==> config.mk <==
export PLATFORM = asap7
export DESIGN_NAME = bist_top_flat
export DESIGN_NICKNAME = d
export VERILOG_FILES = /design/src/rtl/bist_pkg.sv /design/src/rtl/bist_if.sv /design/src/rtl/bist_cut.sv /design/src/rtl/bist_top.sv /design/src/flat_wrapper.sv
export SDC_FILE = /design/constraint.sdc
export NUM_CORES = 1
export LEC_CHECK = 0
export BUFFER_PORTS_ARGS = -buffer_cell BUFx3_ASAP7_75t_R
export CORE_ASPECT_RATIO = 1.25
export CORE_UTILIZATION = 55
export CORNER = BC
export DETAILED_ROUTE_END_ITERATION = 16
export GPL_ROUTABILITY_DRIVEN = 1
export PLACE_DENSITY = 0.75
export SYNTH_ARGS = -nofsm -noshare
export SYNTH_HDL_FRONTEND = slang
export SYNTH_SLANG_ARGS = --single-unit
==> constraint.sdc <==
# times in ps, capacitances in fF
create_clock -name clk -period 260 [get_ports clk]
set_input_delay 26 -clock clk [delete_from_list [all_inputs] [get_ports clk]]
set_output_delay 26 -clock clk [all_outputs]
set_load 0.5 [all_outputs]
==> src/rtl/bist_pkg.sv <==
// Shared types and helpers for the logic-BIST wrapper.
package bist_pkg;

  localparam int unsigned WIDTH = 8;
  localparam logic [WIDTH-1:0] TAP_MASK = 8'hB8;

  typedef enum logic [1:0] {
    IDLE = 2'd0,
    RUN  = 2'd1,
    DONE = 2'd2
  } bist_state_e;

  // Feedback bit of x^8+x^6+x^5+x^4+1, shared by LFSR and MISR
  function automatic logic fb(input logic [WIDTH-1:0] x);
    return ^(x & TAP_MASK);
  endfunction

endpackage

==> src/rtl/bist_if.sv <==
// Tester-facing BIST handshake: start request, end and pass status.
interface bist_if;
  logic bist_start;
  logic bist_end;
  logic pass_nfail;

  modport master (output bist_start, input bist_end, input pass_nfail);
  modport slave  (input bist_start, output bist_end, output pass_nfail);
endinterface

==> src/rtl/bist_cut.sv <==
// Combinational circuit-under-test; BIST_FAULT_INJECT_EN forces output bit 0 stuck-at-0.
module bist_cut
  import bist_pkg::*;
(
  input  logic [WIDTH-1:0] in_i,
  output logic [WIDTH-1:0] out_o
);

  logic [WIDTH-1:0] good;

  assign good[3:0] = 4'(in_i[3:0] + in_i[7:4]);
  assign good[7:4] = in_i[7:4] ^ ~in_i[3:0];

`ifdef BIST_FAULT_INJECT_EN
  assign out_o = {good[WIDTH-1:1], 1'b0};
`else
  assign out_o = good;
`endif

endmodule

==> src/rtl/bist_top.sv <==
// Logic-BIST wrapper: LFSR patterns drive the CUT, a MISR compacts responses,
// and the controller compares the final signature against GOLDEN_SIG.
module bist_top
  import bist_pkg::*;
#(
  parameter int unsigned      N_PATTERNS = 6,
  parameter logic [WIDTH-1:0] LFSR_SEED  = 8'h01,
  parameter logic [WIDTH-1:0] GOLDEN_SIG = 8'h4A
) (
  input  logic  clk,
  input  logic  reset,
  bist_if.slave bus
);

  localparam logic [7:0] LAST_CNT = 8'(N_PATTERNS - 1);

  bist_state_e      state_q, state_d;
  logic             start_q;
  logic [WIDTH-1:0] lfsr_q, lfsr_d;
  logic [WIDTH-1:0] misr_q, misr_d;
  logic [7:0]       cnt_q, cnt_d;
  logic             pass_q, pass_d;
  logic [WIDTH-1:0] cut_out;
  logic             start_pulse;

  assign start_pulse = bus.bist_start & ~start_q;

  bist_cut u_cut (
    .in_i  (lfsr_q),
    .out_o (cut_out)
  );

  always_ff @(posedge clk or posedge reset) begin
    if (reset) begin
      state_q <= IDLE;
      start_q <= 1'b0;
      lfsr_q  <= LFSR_SEED;
      misr_q  <= '0;
      cnt_q   <= '0;
      pass_q  <= 1'b0;
    end else begin
      state_q <= state_d;
      start_q <= bus.bist_start;
      lfsr_q  <= lfsr_d;
      misr_q  <= misr_d;
      cnt_q   <= cnt_d;
      pass_q  <= pass_d;
    end
  end

  // Next-state and datapath update; DONE restarts exactly like IDLE
  always_comb begin
    state_d = state_q;
    lfsr_d  = lfsr_q;
    misr_d  = misr_q;
    cnt_d   = cnt_q;
    pass_d  = pass_q;
    unique case (state_q)
      IDLE, DONE: begin
        if (start_pulse) begin
          state_d = RUN;
          lfsr_d  = LFSR_SEED;
          misr_d  = '0;
          cnt_d   = '0;
          pass_d  = 1'b0;
        end
      end
      RUN: begin
        misr_d = {misr_q[WIDTH-2:0], fb(misr_q)} ^ cut_out;
        lfsr_d = {lfsr_q[WIDTH-2:0], fb(lfsr_q)};
        cnt_d  = 8'(cnt_q + 8'd1);
        if (cnt_q == LAST_CNT) begin
          state_d = DONE;
          pass_d  = (misr_d == GOLDEN_SIG);
        end
      end
      default: state_d = IDLE;
    endcase
  end

  assign bus.bist_end   = (state_q == DONE);
  assign bus.pass_nfail = pass_q & (state_q == DONE);

endmodule

==> src/flat_wrapper.sv <==
// flat-port wrapper written by rule: the top's interface ports become plain ports
module bist_top_flat import bist_pkg::*;
#(
  parameter int unsigned      N_PATTERNS = 6,
  parameter logic [WIDTH-1:0] LFSR_SEED  = 8'h01,
  parameter logic [WIDTH-1:0] GOLDEN_SIG = 8'h4A
)
  (clk, reset, bus_bist_start, bus_bist_end, bus_pass_nfail);
  bist_if bus_i ();
  input  logic clk;
  input  logic reset;
  input wire logic [$bits(bus_i.bist_start)-1:0] bus_bist_start;
  output wire logic [$bits(bus_i.bist_end)-1:0] bus_bist_end;
  output wire logic [$bits(bus_i.pass_nfail)-1:0] bus_pass_nfail;
  assign bus_i.bist_start = bus_bist_start;
  assign bus_bist_end = bus_i.bist_end;
  assign bus_pass_nfail = bus_i.pass_nfail;
  bist_top #(.N_PATTERNS(N_PATTERNS), .LFSR_SEED(LFSR_SEED), .GOLDEN_SIG(GOLDEN_SIG)) u_core (.clk(clk), .reset(reset), .bus(bus_i));
endmodule
Word level (Yosys, flattened, before mapping)
Cells that the tools add are included.

Output and inout port bits: 2. Register bits after elaboration: 28. Bits of input ports: 3. Logic and storage cells: 39.

Add/sub/neg operators: 2. Bitwise gates (word level): 6. Reductions and logical operators: 8. Mux-type cells: 11. Eq/ne operators: 6.

Operator list (number): $pmux W8 S2 (3); $mux W8 (2); $reduce_xor A8 Y1 (2); $add A8 B1 Y8 const B (1); $eq A8 B3 Y1 const B (1); $eq A8 B7 Y1 const B (1); $xor A8 B8 Y8 (1); $add A4 B4 Y4 (1); $mux W2 (2); $ne A2 B1 Y1 const B (2); $not A4 Y4 (1); $pmux W2 S2 (1); $reduce_and A2 Y1 (2); $xor A4 B4 Y4 (1); $reduce_and A3 Y1 (1); $and A1 B1 Y1 (2); $eq A2 B1 Y1 const B (1); $eq A2 B2 Y1 const B (1); $logic_not A2 Y1 (1); $mux W1 (2); $pmux W1 S2 (1); $reduce_bool A2 Y1 (1); $reduce_or A2 Y1 (1); $not A1 Y1 (1).

Depth between registers and ports, before layout
Gate-level depths: netlist of the first run.

Depth in word-level cells: 6. Mapped depth: 8. Gate-level depth less buffers: 8.

Modules after synthesis
From an unflattened synthesis of the first run, not the netlist that was laid out.

Cells, all modules: 158. Area total of the unflattened synthesis: 24.319 um^2.

Modules (own cells, without submodules): bist_top (instances 1, area an instance 22.132 um^2, seq. area each 10.614 um^2, cells an instance 143); bist_cut (instances 1, area an instance 2.187 um^2, seq. area each 0.000 um^2, cells an instance 15).

Least setup slack after synthesis of the first run
Ideal clock, no wire load.

Path type: register -> register. From: register u_core.lfsr_q[4]. To: register u_core.pass_q. Path slack: 44.4 ps. Buffers on the path: 0. Library setup time: 14.6 ps. Stages on the path, launching flop included: 8. Required time: 245.4 ps. Data arrival time: 201.0 ps. Period minus slack after synthesis: 215.6 ps. Cells stage by stage: DFFASRHQNx1 -> OR2x2 -> INVx1 -> FAx1 -> XOR2x2 -> AND3x1 -> AND4x1 -> AO21x2.

Longest elaborated chain between the ends: 5. Elaborated cells between the ends (all ways): 6. Those cells by class: add/sub (1); eq/ne (1); mux (2); bitwise (2).

RTL lines: start, declared (RTL line bist_top.sv:19) `logic [WIDTH-1:0] lfsr_q, lfsr_d;`; start signal, assigned (RTL line bist_top.sv:44) `lfsr_q <= lfsr_d;`; $add A4 B4 Y4 / $xor A4 B4 Y4 (equally long branches) (RTL line bist_cut.sv:11, bist_cut.sv:12); $xor A8 B8 Y8 * (RTL line bist_top.sv:69) `misr_d = {misr_q[WIDTH-2:0], fb(misr_q)} ^ cut_out;`; $eq A8 B7 Y1 * (RTL line bist_top.sv:74) `pass_d = (misr_d == GOLDEN_SIG);`; $mux W1 * (RTL line bist_top.sv:72) `if (cnt_q == LAST_CNT) begin`; $pmux W1 S2 * (RTL line bist_top.sv:58) `unique case (state_q)`; end signal, assigned (RTL line bist_top.sv:47) `pass_q <= pass_d;`; end, declared (RTL line bist_top.sv:22) `logic pass_q, pass_d;`.

Every way passes the cells marked *; elsewhere a longest branch is shown, timed or not. The select of a mux whose other input is x is not followed. A chain may end at the register's enable or synchronous reset.

Final worst setup path of the first run
Ends and elaborated chain as after synthesis.

==> results.txt, run 1 <==
----------------------------------------------------
[Place]
  Port buffer count ... 4
  Final GP Congestion ... 0.524
  Pre-CTS setup slack ... 35.7 ps
  Cell area reported after detailed placement ... 26.2 sq um
  Number of placed instances with taps included ... 231
  Post-DP HPWL ... 295 um

[Global routing]
  M4 capacity usage during global routing ... 0.0111
  Number of global-route vias before repair ... 1400
  Grt peak-use layer ... M3
  M3 routing resource usage after global routing ... 0.166
  Overall track demand over capacity in global routing ... 0.0689
  Wire length of the first global-routing pass ... 644 um
  Largest net degree at the start of global routing ... 20
  Total congestion overflow after global routing ... 0
  M2 Resource Use GR ... 0.137

[Timing]
  Final worst path period need ... 229 ps
  Sum of negative setup slack ... 0 ps
  Number of endpoints with negative hold slack in the final report ... 0
  Final critical-path share of the clock period ... 0.879
  Final setup slack of the worst path ... 31.3 ps
  Setup repair after global routing missed its margin ... no
  Post-Route Skew ... 4.06 ps
  Achievable Freq ... 4370 MHz
  Slew margin rel. ... 0.642
  Endpoints failing setup ... 0
  WHS ... 10.2 ps
  Total count of max-transition violations in the final report ... 0
  Transition time at the pin with the least slew margin ... 115 ps

[Die]
  Area inside the core boundary ... 40.6 sq um
  Die Area ... 73.1 sq um
  Die height ... 9.31 um
  Horizontal die dimension ... 7.85 um
  I/O pin total ... 5
  Site row count ... 26
  Initial Utilization ... 0.580

[Critical path]
  Data arrival time at the worst-slack endpoint ... 254 ps
  Capturing element type of the critical path ... register
  Crit path launch type ... register
  Critical path required time ... 286 ps
  Worst Path Max Fanout ... 5
  Worst setup path class ... register to register

[Route]
  Post-DRT Antenna Nets ... 0
  DR WL/cell ... 1.61 um
  Wire length after detailed routing ... 380 um
  Number of iterations in the first detailed-routing pass ... 2
  Drt initial violations ... 46
  Post-route DRC violation count ... 0
  Total number of vias ... 1453
  Ratio of routed vias to standard cells ... 6.16

[Logic synthesis]
  Number of instances in the synthesized netlist ... 151
  Synthesized area per cell ... 0.156 sq um
  Number of flip-flops and latches in the synthesized netlist ... 28
  Sequential fraction of the synthesis area ... 0.451
  Syn. warnings ... 1
  Cell area after technology mapping ... 23.5 sq um
  Post-synth cell types ... 34

[Power]
  Total power per unit cell area ... 6790 nW/um^2
  Max IR drop VDD ... 0.00521 V
  Leakage power ... 14.5 nW

[Finish]
  # diodes ... 0
  Net count, final ... 190
  Proportion of layout cells with a drive suffix above 1 ... 0.234
  Filler cell count in the final layout ... 219
  Number of standard cells in the layout, taps in and fillers out ... 236
  Post-layout instance area ... 26.6 sq um
  Area Growth Syn to Fin ... 13.1%

[Worst hold path]
  Worst min-delay path class ... input port to register

[CTS]
  Root Buffer Master ... BUFx2
  H-tree levels ... 1
  CTS Buf Count ... 3
  Insertion delay to the later sink of the worst-skew pair ... 37 ps
  Clock transition at the register clock pins on the worst setup and hold paths after CTS ... 33 ps
  Count of clock tree sinks ... 28
  Clock tree from TritonCTS ... built
  Max Root-Sink Buffers ... 2

[Outcome]
  Outcome ... completed

[Flow run]
  Max Cap Viol ... 0

----------------------------------------------------
==> path summary, 6_finish.rpt <==
kind / to / cells after the start / startpoint / slack [ps]
worst min-delay path: u_core.start_q / 3 / bus_bist_start / 10
worst max register to register: u_core.pass_q / 7 / u_core.lfsr_q[4] / 31
max in group asynchronous: u_core.misr_q[7] / 3 / reset / 190
min in group asynchronous: u_core.cnt_q[5] / 2 / reset / 10
worst min register to register: u_core.misr_q[2] / 1 / u_core.misr_q[2] / 41
worst max-delay path: u_core.pass_q / 7 / u_core.lfsr_q[4] / 31
==> Yosys cell counts <==
library cell,n,area [sq um]
TIEHIx1,1,0.0437
XOR2x2,5,0.802
FAx1,1,0.204
NAND2x1,2,0.175
AND2x2,3,0.262
XNOR2x1,4,0.700
AND5x2,1,0.292
OR3x1,12,1.05
BUFx3,1,0.0875
OR4x1,1,0.102
OR5x1,1,0.117
OR3x4,1,0.131
AO21x1,10,0.875
INVx1,17,0.744
AOI21x1,1,0.117
MAJx2,2,0.262
INVx2,2,0.117
AND4x1,2,0.204
OAI21x1,13,1.52
AO22x1,1,0.131
OAI22x1,3,0.437
XNOR2x2,9,1.44
AND3x1,10,0.875
DFFASRHQNx1,28,10.6
BUFx2,3,0.219
NOR2x1,3,0.262
BUFx6f,2,0.292
OR2x4,1,0.117
AO32x1,3,0.350
AOI211x1,1,0.175
AND3x4,1,0.204
AO21x2,2,0.204
OR2x2,1,0.0875
OA21x2,3,0.306
==> stage by stage <==
step / power, mW / util
4_1_cts: 0.182 / 0.656
6_report: 0.181 / 0.656
3_5_place_dp: 0.122 / 0.647
5_1_grt: 0.186 / 0.656
2_1_floorplan: 0.120 / -
3_3_place_gp: 0.122 / 0.647
==> layout by cell type, fill, tap and decap left out, types with 2 or more instances in the layout <==
cell          n
NAND2x1       2
MAJx2         2
BUFx2         5
NOR2x1        3
INVx2         2
AO32x1        3
OR3x1        12
TIEHIx1      28
XNOR2x1       4
OAI21x1      13
AO21x1       10
OA21x2        3
AO21x2        2
AND3x1       10
INVx1        17
XNOR2x2       9
DFFASRHQNx1  28
AND4x1        2
BUFx3         7
XOR2x2        5
OAI22x1       3
AND2x2        3
==> area by class of cell <==
| cell class | count | area (sq um) | area share |
|---|---|---|---|
| Tap cell | 52 | 1.52 | 0.0570 |
| Tie cell | 28 | 1.22 | 0.0461 |
| Timing Repair Buffer | 9 | 0.758 | 0.0285 |
| Sequential cell | 28 | 10.6 | 0.399 |
| Inverter | 19 | 0.860 | 0.0323 |
| Clock buffer | 3 | 0.219 | 0.00822 |
| Multi-Input combinational cell | 97 | 11.4 | 0.429 |
==> worst max-delay path, cell delays in order, from the launching register on <==
cell         delay, ps
DFFASRHQNx1         61
OR2x2               26
INVx1               10
FAx1                34
XOR2x2              31
AND3x1              17
AND4x1              22
AO21x2              16
==> timing repair <==
item | CTS | global route
endpoints found under the hold margin | 1 | 0
setup buffers | 0 | 0
hold buffers | 2 | 0
gates resized for setup | 0 | 0
==> cells by family after synthesis <==
group | after synthesis | synth area share
XOR/XNOR | 18 | 0.125
AO/OA/AOI/OAI | 37 | 0.175
adder cells (fa/ha/maj) | 3 | 0.0198
flip-flops | 28 | 0.451
AND/OR/NAND/NOR | 39 | 0.165
buffers and inverters | 25 | 0.0620
other | 1 | 0.00186
==> report_power, final <==
| part | switching [mW] | internal, mW | total (mW) |
|---|---|---|---|
| clock network | 0.0452 | 0.0159 | 0.0611 |
| registers | 0.000264 | 0.109 | 0.110 |
| logic | 0.00787 | 0.00181 | 0.00969 |
| total | 0.0533 | 0.127 | 0.181 |
==> layer usage <==
| metal | vias up | wire [um] | share of wire |
|---|---|---|---|
| M1 | 543 | - | - |
| M2 | 839 | 124 | 0.33 |
| M3 | 63 | 232 | 0.61 |
| M4 | 8 | 17 | 0.045 |
| M5 | 0 | 6 | 0.016 |
| M6 | 0 | 0 | 0 |
| M7 | - | 0 | 0 |
==> state kept, by name (all words and copies together) (netlist names) <==
name / cells
u_core.cnt_q: 8
u_core.lfsr_q: 8
u_core.misr_q: 8
u_core.state_q: 2
u_core.pass_q: 1
u_core.start_q: 1
Power figures use the tool's default switching activity.
==> run 2, diff against run 1 <==
- PLACE_DENSITY: 0.75 -> 0.74
- clock period: 260 -> 250 ps (I/O delays scaled with it)
==> results.txt, run 2 (synthesis results as in run 1) <==
----------------------------------------------------
[CTS]
  Clock tree from TritonCTS ... built (unchanged)
  H-tree levels ... 1 (unchanged)
  Clock transition at the register clock pins on the worst setup and hold paths after CTS ... 33 ps (about the same)
  Quantity of gates resized following cts ... 0 (unchanged)
  Count of clock tree sinks ... 28 (unchanged)
  Insertion delay to the later sink of the worst-skew pair ... 38 ps (was 37 ps)
  CTS Buf Count ... 3 (unchanged)
  Root Buffer Master ... BUFx2 (unchanged)
  Max Root-Sink Buffers ... 2 (unchanged)

[Global routing]
  Overall track demand over capacity in global routing ... 0.0704 (was 0.0689)
  Wire length of the first global-routing pass ... 652 um (was 644 um)
  Largest net degree at the start of global routing ... 20 (unchanged)
  Total congestion overflow after global routing ... 0 (unchanged)
  Number of global-route vias before repair ... 1440 (was 1400)

[Power]
  Leakage power ... 14.7 nW (was 14.5 nW)
  Total power per unit cell area ... 7060 nW/um^2 (was 6790 nW/um^2)
  Clk pwr share ... 0.341 (was 0.338)
  Power Internal ... 0.133 mW (was 0.127 mW)
  Power share of the combinational group ... 0.055 (was 0.054)
  Part of the total power dissipated in sequential elements ... 0.604 (was 0.608)
  Max IR drop VDD ... 0.00498 V (was 0.00521 V)
  Switching part of the total power ... 0.298 (was 0.295)
  Switching pwr ... 0.0563 mW (was 0.0533 mW)

[Place]
  Post-DP HPWL ... 293 um (was 295 um)
  Final GP Congestion ... 0.506 (was 0.524)
  Port buffer count ... 4 (unchanged)
  Cell area reported after detailed placement ... 26.3 sq um (was 26.2 sq um)

[Route]
  Drt initial violations ... 16 (was 46)
  Ratio of routed vias to standard cells ... 6.19 (was 6.16)
  Wire length after detailed routing ... 389 um (was 380 um)
  M3 wire length ... 225 um (was 232 um)
  Number of iterations in the first detailed-routing pass ... 3 (was 2)
  Post-route DRC violation count ... 0 (unchanged)
  DR WL/cell ... 1.63 um (was 1.61 um)
  M2 wire length ... 126 um (was 124 um)
  Routed length on M4 ... 32 um (was 17 um)
  Total number of vias ... 1474 (was 1453)
  Post-DRT Antenna Nets ... 0 (unchanged)

[Die]
  Initial Utilization ... 0.580 (unchanged)
  Horizontal die dimension ... 7.85 um (unchanged)
  Die Area ... 73.1 sq um (unchanged)
  I/O pin total ... 5 (unchanged)
  Site row count ... 26 (unchanged)
  Area inside the core boundary ... 40.6 sq um (unchanged)
  Die height ... 9.31 um (unchanged)

[Critical path]
  Worst Path Max Fanout ... 3 (was 5)
  Crit path launch type ... register (unchanged)
  Capturing element type of the critical path ... register (unchanged)
  Worst setup path class ... register to register (unchanged)
  Data arrival time at the worst-slack endpoint ... 245 ps (was 254 ps)
  Critical path required time ... 278 ps (was 286 ps)

[Finish]
  Proportion of layout cells with a drive suffix above 1 ... 0.242 (was 0.234)
  Area Growth Syn to Fin ... 13.8% (was 13.1%)
  Largest regs ... u_core.cnt_q: 8 flops, u_core.lfsr_q: 8 flops, u_core.misr_q: 8 flops (unchanged)
  Commonest cells after routing, fill and taps aside ... DFFASRHQNx1, TIEHIx1, INVx1, OAI21x1, OR3x1 (unchanged)
  Net count, final ... 192 (was 190)
  # diodes ... 0 (unchanged)
  Post-layout instance area ... 26.8 sq um (was 26.6 sq um)

[Timing]
  Achievable Freq ... 4610 MHz (was 4370 MHz)
  Sum of negative setup slack ... 0 ps (unchanged)
  Endpoints failing setup ... 0 (unchanged)
  Slew margin rel. ... 0.777 (was 0.642)
  Final critical-path share of the clock period ... 0.867 (was 0.879)
  Setup repair after global routing missed its margin ... no (unchanged)
  Total count of max-transition violations in the final report ... 0 (unchanged)
  Post-Route Skew ... 4.14 ps (was 4.06 ps)
  Transition time at the pin with the least slew margin ... 71.3 ps (was 115 ps)
  Number of endpoints with negative hold slack in the final report ... 0 (unchanged)
  Final worst path period need ... 217 ps (was 229 ps)

[Worst hold path]
  Worst min-delay path class ... input port to async pin (was input port to register)

[Flow run]
  Max Cap Viol ... 0 (unchanged)

[Outcome]
  Outcome ... completed (unchanged)

----------------------------------------------------
## run 2: area by class of cell
cell class / instances / area [sq um]
fillers: 224 / 13.8
multi-input cells: 97 / 11.4
flip-flops and latches: 28 / 10.6
well taps: 52 / 1.52
tie cells: 28 / 1.22
repair buffers: 11 / 0.919
inverters: 19 / 0.860
clock buffers: 3 / 0.219
## run 2: through the flow
stage          hold slack, ps  utilization  power [mW]  instances  setup WS, ps
2_1_floorplan            15.0            -       0.125        178          34.4
3_3_place_gp             27.2        0.649       0.127        232          42.7
4_1_cts                  7.25        0.660       0.190        238          34.0
3_5_place_dp             27.2        0.649       0.127        232          36.6
6_report                 6.68        0.660       0.189        238          33.3
5_1_grt                  5.85        0.660       0.195        238          30.6
## run 2: timing repair
action	4_1_cts	5_1_grt
hold endpoints to repair	10	0
setup buffers	0	0
hold buffers	3	0
## run 2: final timing paths
check | startpoint | end | slack, ps | cells after the start
max | u_core.lfsr_q[0] | u_core.pass_q | 33 | 7
min reg2reg | u_core.misr_q[2] | u_core.misr_q[2] | 40 | 1
max in group asynchronous | reset | u_core.lfsr_q[2] | 184 | 4
min | reset | u_core.start_q | 7 | 3
min in group clk | bus_bist_start | u_core.start_q | 8 | 3
max reg2reg | u_core.lfsr_q[0] | u_core.pass_q | 33 | 7
## run 2: critical path, cell delays in order, from the launching register on
cell and delay [ps]:
DFFASRHQNx1 53, OR2x2 22, INVx1 10, FAx1 35
XOR2x2 32, AND3x1 17, AND4x1 22, AO21x2 15
## run 2: power groups by stage
stage	clock [mW]	combinational (mW)	sequential (mW)
floorplan	0	0.00677	0.118
CTS	0.0658	0.0102	0.114
global placement	0	0.00903	0.118
global route	0.0695	0.0112	0.114
finish	0.0643	0.0104	0.114
detailed placement	0	0.00913	0.118
## run 2: per-layer routing
layer | GRT usage | vias up | share of wire
M1 | - | 546 | -
M2 | 0.150 | 837 | 0.32
M3 | 0.158 | 86 | 0.58
M4 | 0.0117 | 5 | 0.082
M5 | 0.0185 | 0 | 0.015
M6 | 0 | 0 | 0
M7 | 0 | - | 0
==> run 3, diff against run 2 <==
- CORE_UTILIZATION: 55 -> 35
- PLACE_DENSITY: 0.74 -> unset
==> results.txt, run 3 (synthesis results as in run 1) <==
----------------------------------------------------
[Timing]
  Setup repair after global routing missed its margin ... no (unchanged)
  Total count of max-transition violations in the final report ... 0 (unchanged)
  Number of endpoints with negative hold slack in the final report ... 0 (unchanged)
  Final critical-path share of the clock period ... 0.850 (was 0.867)
  Sum of negative setup slack ... 0 ps (unchanged)
  Final worst path period need ... 213 ps (was 217 ps)
  Endpoints failing setup ... 0 (unchanged)
  Slew margin rel. ... 0.741 (was 0.777)
  Post-Route Skew ... 4.02 ps (was 4.14 ps)
  Transition time at the pin with the least slew margin ... 82.8 ps (was 71.3 ps)
  Achievable Freq ... 4700 MHz (was 4610 MHz)

[Critical path]
  Capturing element type of the critical path ... register (unchanged)
  Worst Reg-to-Reg Cells ... 7 (unchanged)
  Data arrival time at the worst-slack endpoint ... 243 ps (was 245 ps)
  Critical register-to-register path startpoint ... u_core.lfsr_q[0] (unchanged)
  Crit path launch type ... register (unchanged)
  Capturing point of the worst reg2reg path ... u_core.pass_q (unchanged)
  Critical path required time ... 281 ps (was 278 ps)
  Worst setup path class ... register to register (unchanged)
  Flop-to-flop setup slack ... 37 ps (was 33 ps)
  Worst Path Max Fanout ... 3 (unchanged)

[Global routing]
  Largest net degree at the start of global routing ... 20 (unchanged)
  Overall track demand over capacity in global routing ... 0.0488 (was 0.0704)
  Total congestion overflow after global routing ... 0 (unchanged)
  Wire length of the first global-routing pass ... 654 um (was 652 um)
  Number of global-route vias before repair ... 1376 (was 1440)

[Worst hold path]
  Hold depth ... 3
  Worst min-delay path class ... input port to register (was input port to async pin)
  Worst hold path startpoint ... bus_bist_start
  Worst min-delay path endpoint ... u_core.start_q

[Finish]
  # diodes ... 0 (unchanged)
  Area Growth Syn to Fin ... 16.2% (was 13.8%)
  Commonest cells after routing, fill and taps aside ... DFFASRHQNx1, TIEHIx1, INVx1, OAI21x1, OR3x1 (unchanged)
  Post-layout instance area ... 27.3 sq um (was 26.8 sq um)
  Util after Layout ... 0.421 (was 0.660)
  Largest regs ... u_core.cnt_q: 8 flops, u_core.lfsr_q: 8 flops, u_core.misr_q: 8 flops (unchanged)
  Number of standard cells in the layout, taps in and fillers out ... 254 (was 238)
  Proportion of layout cells with a drive suffix above 1 ... 0.250 (was 0.242)
  Net count, final ... 193 (was 192)
  Multi-input gate area ... 11.4 sq um (unchanged)
  FF/Latch Area ... 10.6 sq um (unchanged)
  Filler cell count in the final layout ... 347 (was 224)

[Route]
  Post-DRT Antenna Nets ... 0 (unchanged)
  Wire length after detailed routing ... 395 um (was 389 um)
  Ratio of routed vias to standard cells ... 5.63 (was 6.19)
  Drt initial violations ... 31 (was 16)
  Post-route DRC violation count ... 0 (unchanged)
  Total number of vias ... 1431 (was 1474)
  Number of iterations in the first detailed-routing pass ... 3 (unchanged)
  DR WL/cell ... 1.56 um (was 1.63 um)

[Flow run]
  Max Cap Viol ... 0 (unchanged)

[Die]
  Area inside the core boundary ... 65.0 sq um (was 40.6 sq um)
  Horizontal die dimension ... 9.33 um (was 7.85 um)
  Die height ... 11.2 um (was 9.31 um)
  Site row count ... 33 (was 26)
  Initial Utilization ... 0.362 (was 0.580)
  I/O pin total ... 5 (unchanged)
  Die Area ... 104 sq um (was 73.1 sq um)

[CTS]
  Quantity of gates resized following cts ... 0 (unchanged)
  Number of post-CTS setup repair buffers ... 0 (unchanged)
  Insertion delay to the later sink of the worst-skew pair ... 40 ps (was 38 ps)
  Clock tree from TritonCTS ... built (unchanged)
  CTS Buf Count ... 3 (unchanged)
  Root Buffer Master ... BUFx2 (unchanged)
  Max Root-Sink Buffers ... 2 (unchanged)
  Count of clock tree sinks ... 28 (unchanged)
  H-tree levels ... 1 (unchanged)
  Clock transition at the register clock pins on the worst setup and hold paths after CTS ... 37 ps (was 33 ps)

[Place]
  Final GP Congestion ... 0.544 (was 0.506)
  Cell area reported after detailed placement ... 26.8 sq um (was 26.3 sq um)
  Port buffer count ... 4 (unchanged)
  Post-DP HPWL ... 288 um (was 293 um)
  Number of placed instances with taps included ... 247 (was 232)

[Outcome]
  Outcome ... completed (unchanged)

[Power]
  Final total power ... 0.198 mW (was 0.189 mW)
  Leakage power ... 14.8 nW (was 14.7 nW)
  Max IR drop VDD ... 0.00210 V (was 0.00498 V)
  Total power per unit cell area ... 7260 nW/um^2 (was 7060 nW/um^2)

----------------------------------------------------
[run 3: changes by cell type in the layout (fill, tap and decap cells not counted), sizes merged]
cell | before | now
INV | 19 | 20
BUF | 14 | 15
[run 3: power by group]
part	switching, mW	internal (mW)	leakage [nW]
sequential	0.000267	0.114	3.17
combinational	0.00826	0.00214	11.5
clock	0.0546	0.0191	0.179
total	0.0631	0.135	14.8
[run 3: worst max-delay path: stages (launching register included)]
cell and delay [ps]:
DFFASRHQNx1 53, OR2x2 22, INVx1 9, FAx1 33, XOR2x2 31, AND3x1 17
AND4x1 22, AO21x2 15
[run 3: cell type report]
type | count | share of cell area
Multi-Input combinational cell | 97 | 0.417
Sequential cell | 28 | 0.388
Tap cell | 66 | 0.0704
Tie cell | 28 | 0.0448
Timing Repair Buffer | 12 | 0.0368
Inverter | 19 | 0.0315
Clock buffer | 3 | 0.00800
Clock inverter | 1 | 0.00267
[run 3: through the flow]
stage                     setup WS, ps  hold WS, ps
after floorplan                   34.4         15.0
after global placement            41.9         27.3
after detailed placement          39.7         27.4
after CTS                         36.7         5.36
after global routing              30.6         4.01
final                             37.4         6.24
[run 3: routing by layer]
metal	vias to the layer above	global-route usage	wire length, um
M1	548	-	-
M2	836	0.104	162
M3	42	0.108	210
M4	5	0.00860	16
M5	0	0.0143	6
M6	0	0	0
M7	-	0	0
[run 3: worst max-delay path by stage]
stage	from	end	slack (ps)	cells after the start
finish	u_core.lfsr_q[0]	u_core.pass_q	37	7
global route	u_core.lfsr_q[0]	u_core.pass_q	31	7
detailed placement	u_core.lfsr_q[0]	u_core.pass_q	40	7
floorplan	u_core.lfsr_q[4]	u_core.pass_q	34	7
CTS	u_core.lfsr_q[0]	u_core.pass_q	37	7
global placement	u_core.lfsr_q[0]	u_core.pass_q	42	7
[run 3: timing repair]
action,in CTS,in global routing
hold buffers,3,0
endpoints found under the hold margin,12,0
endpoints found under the setup margin,0,0
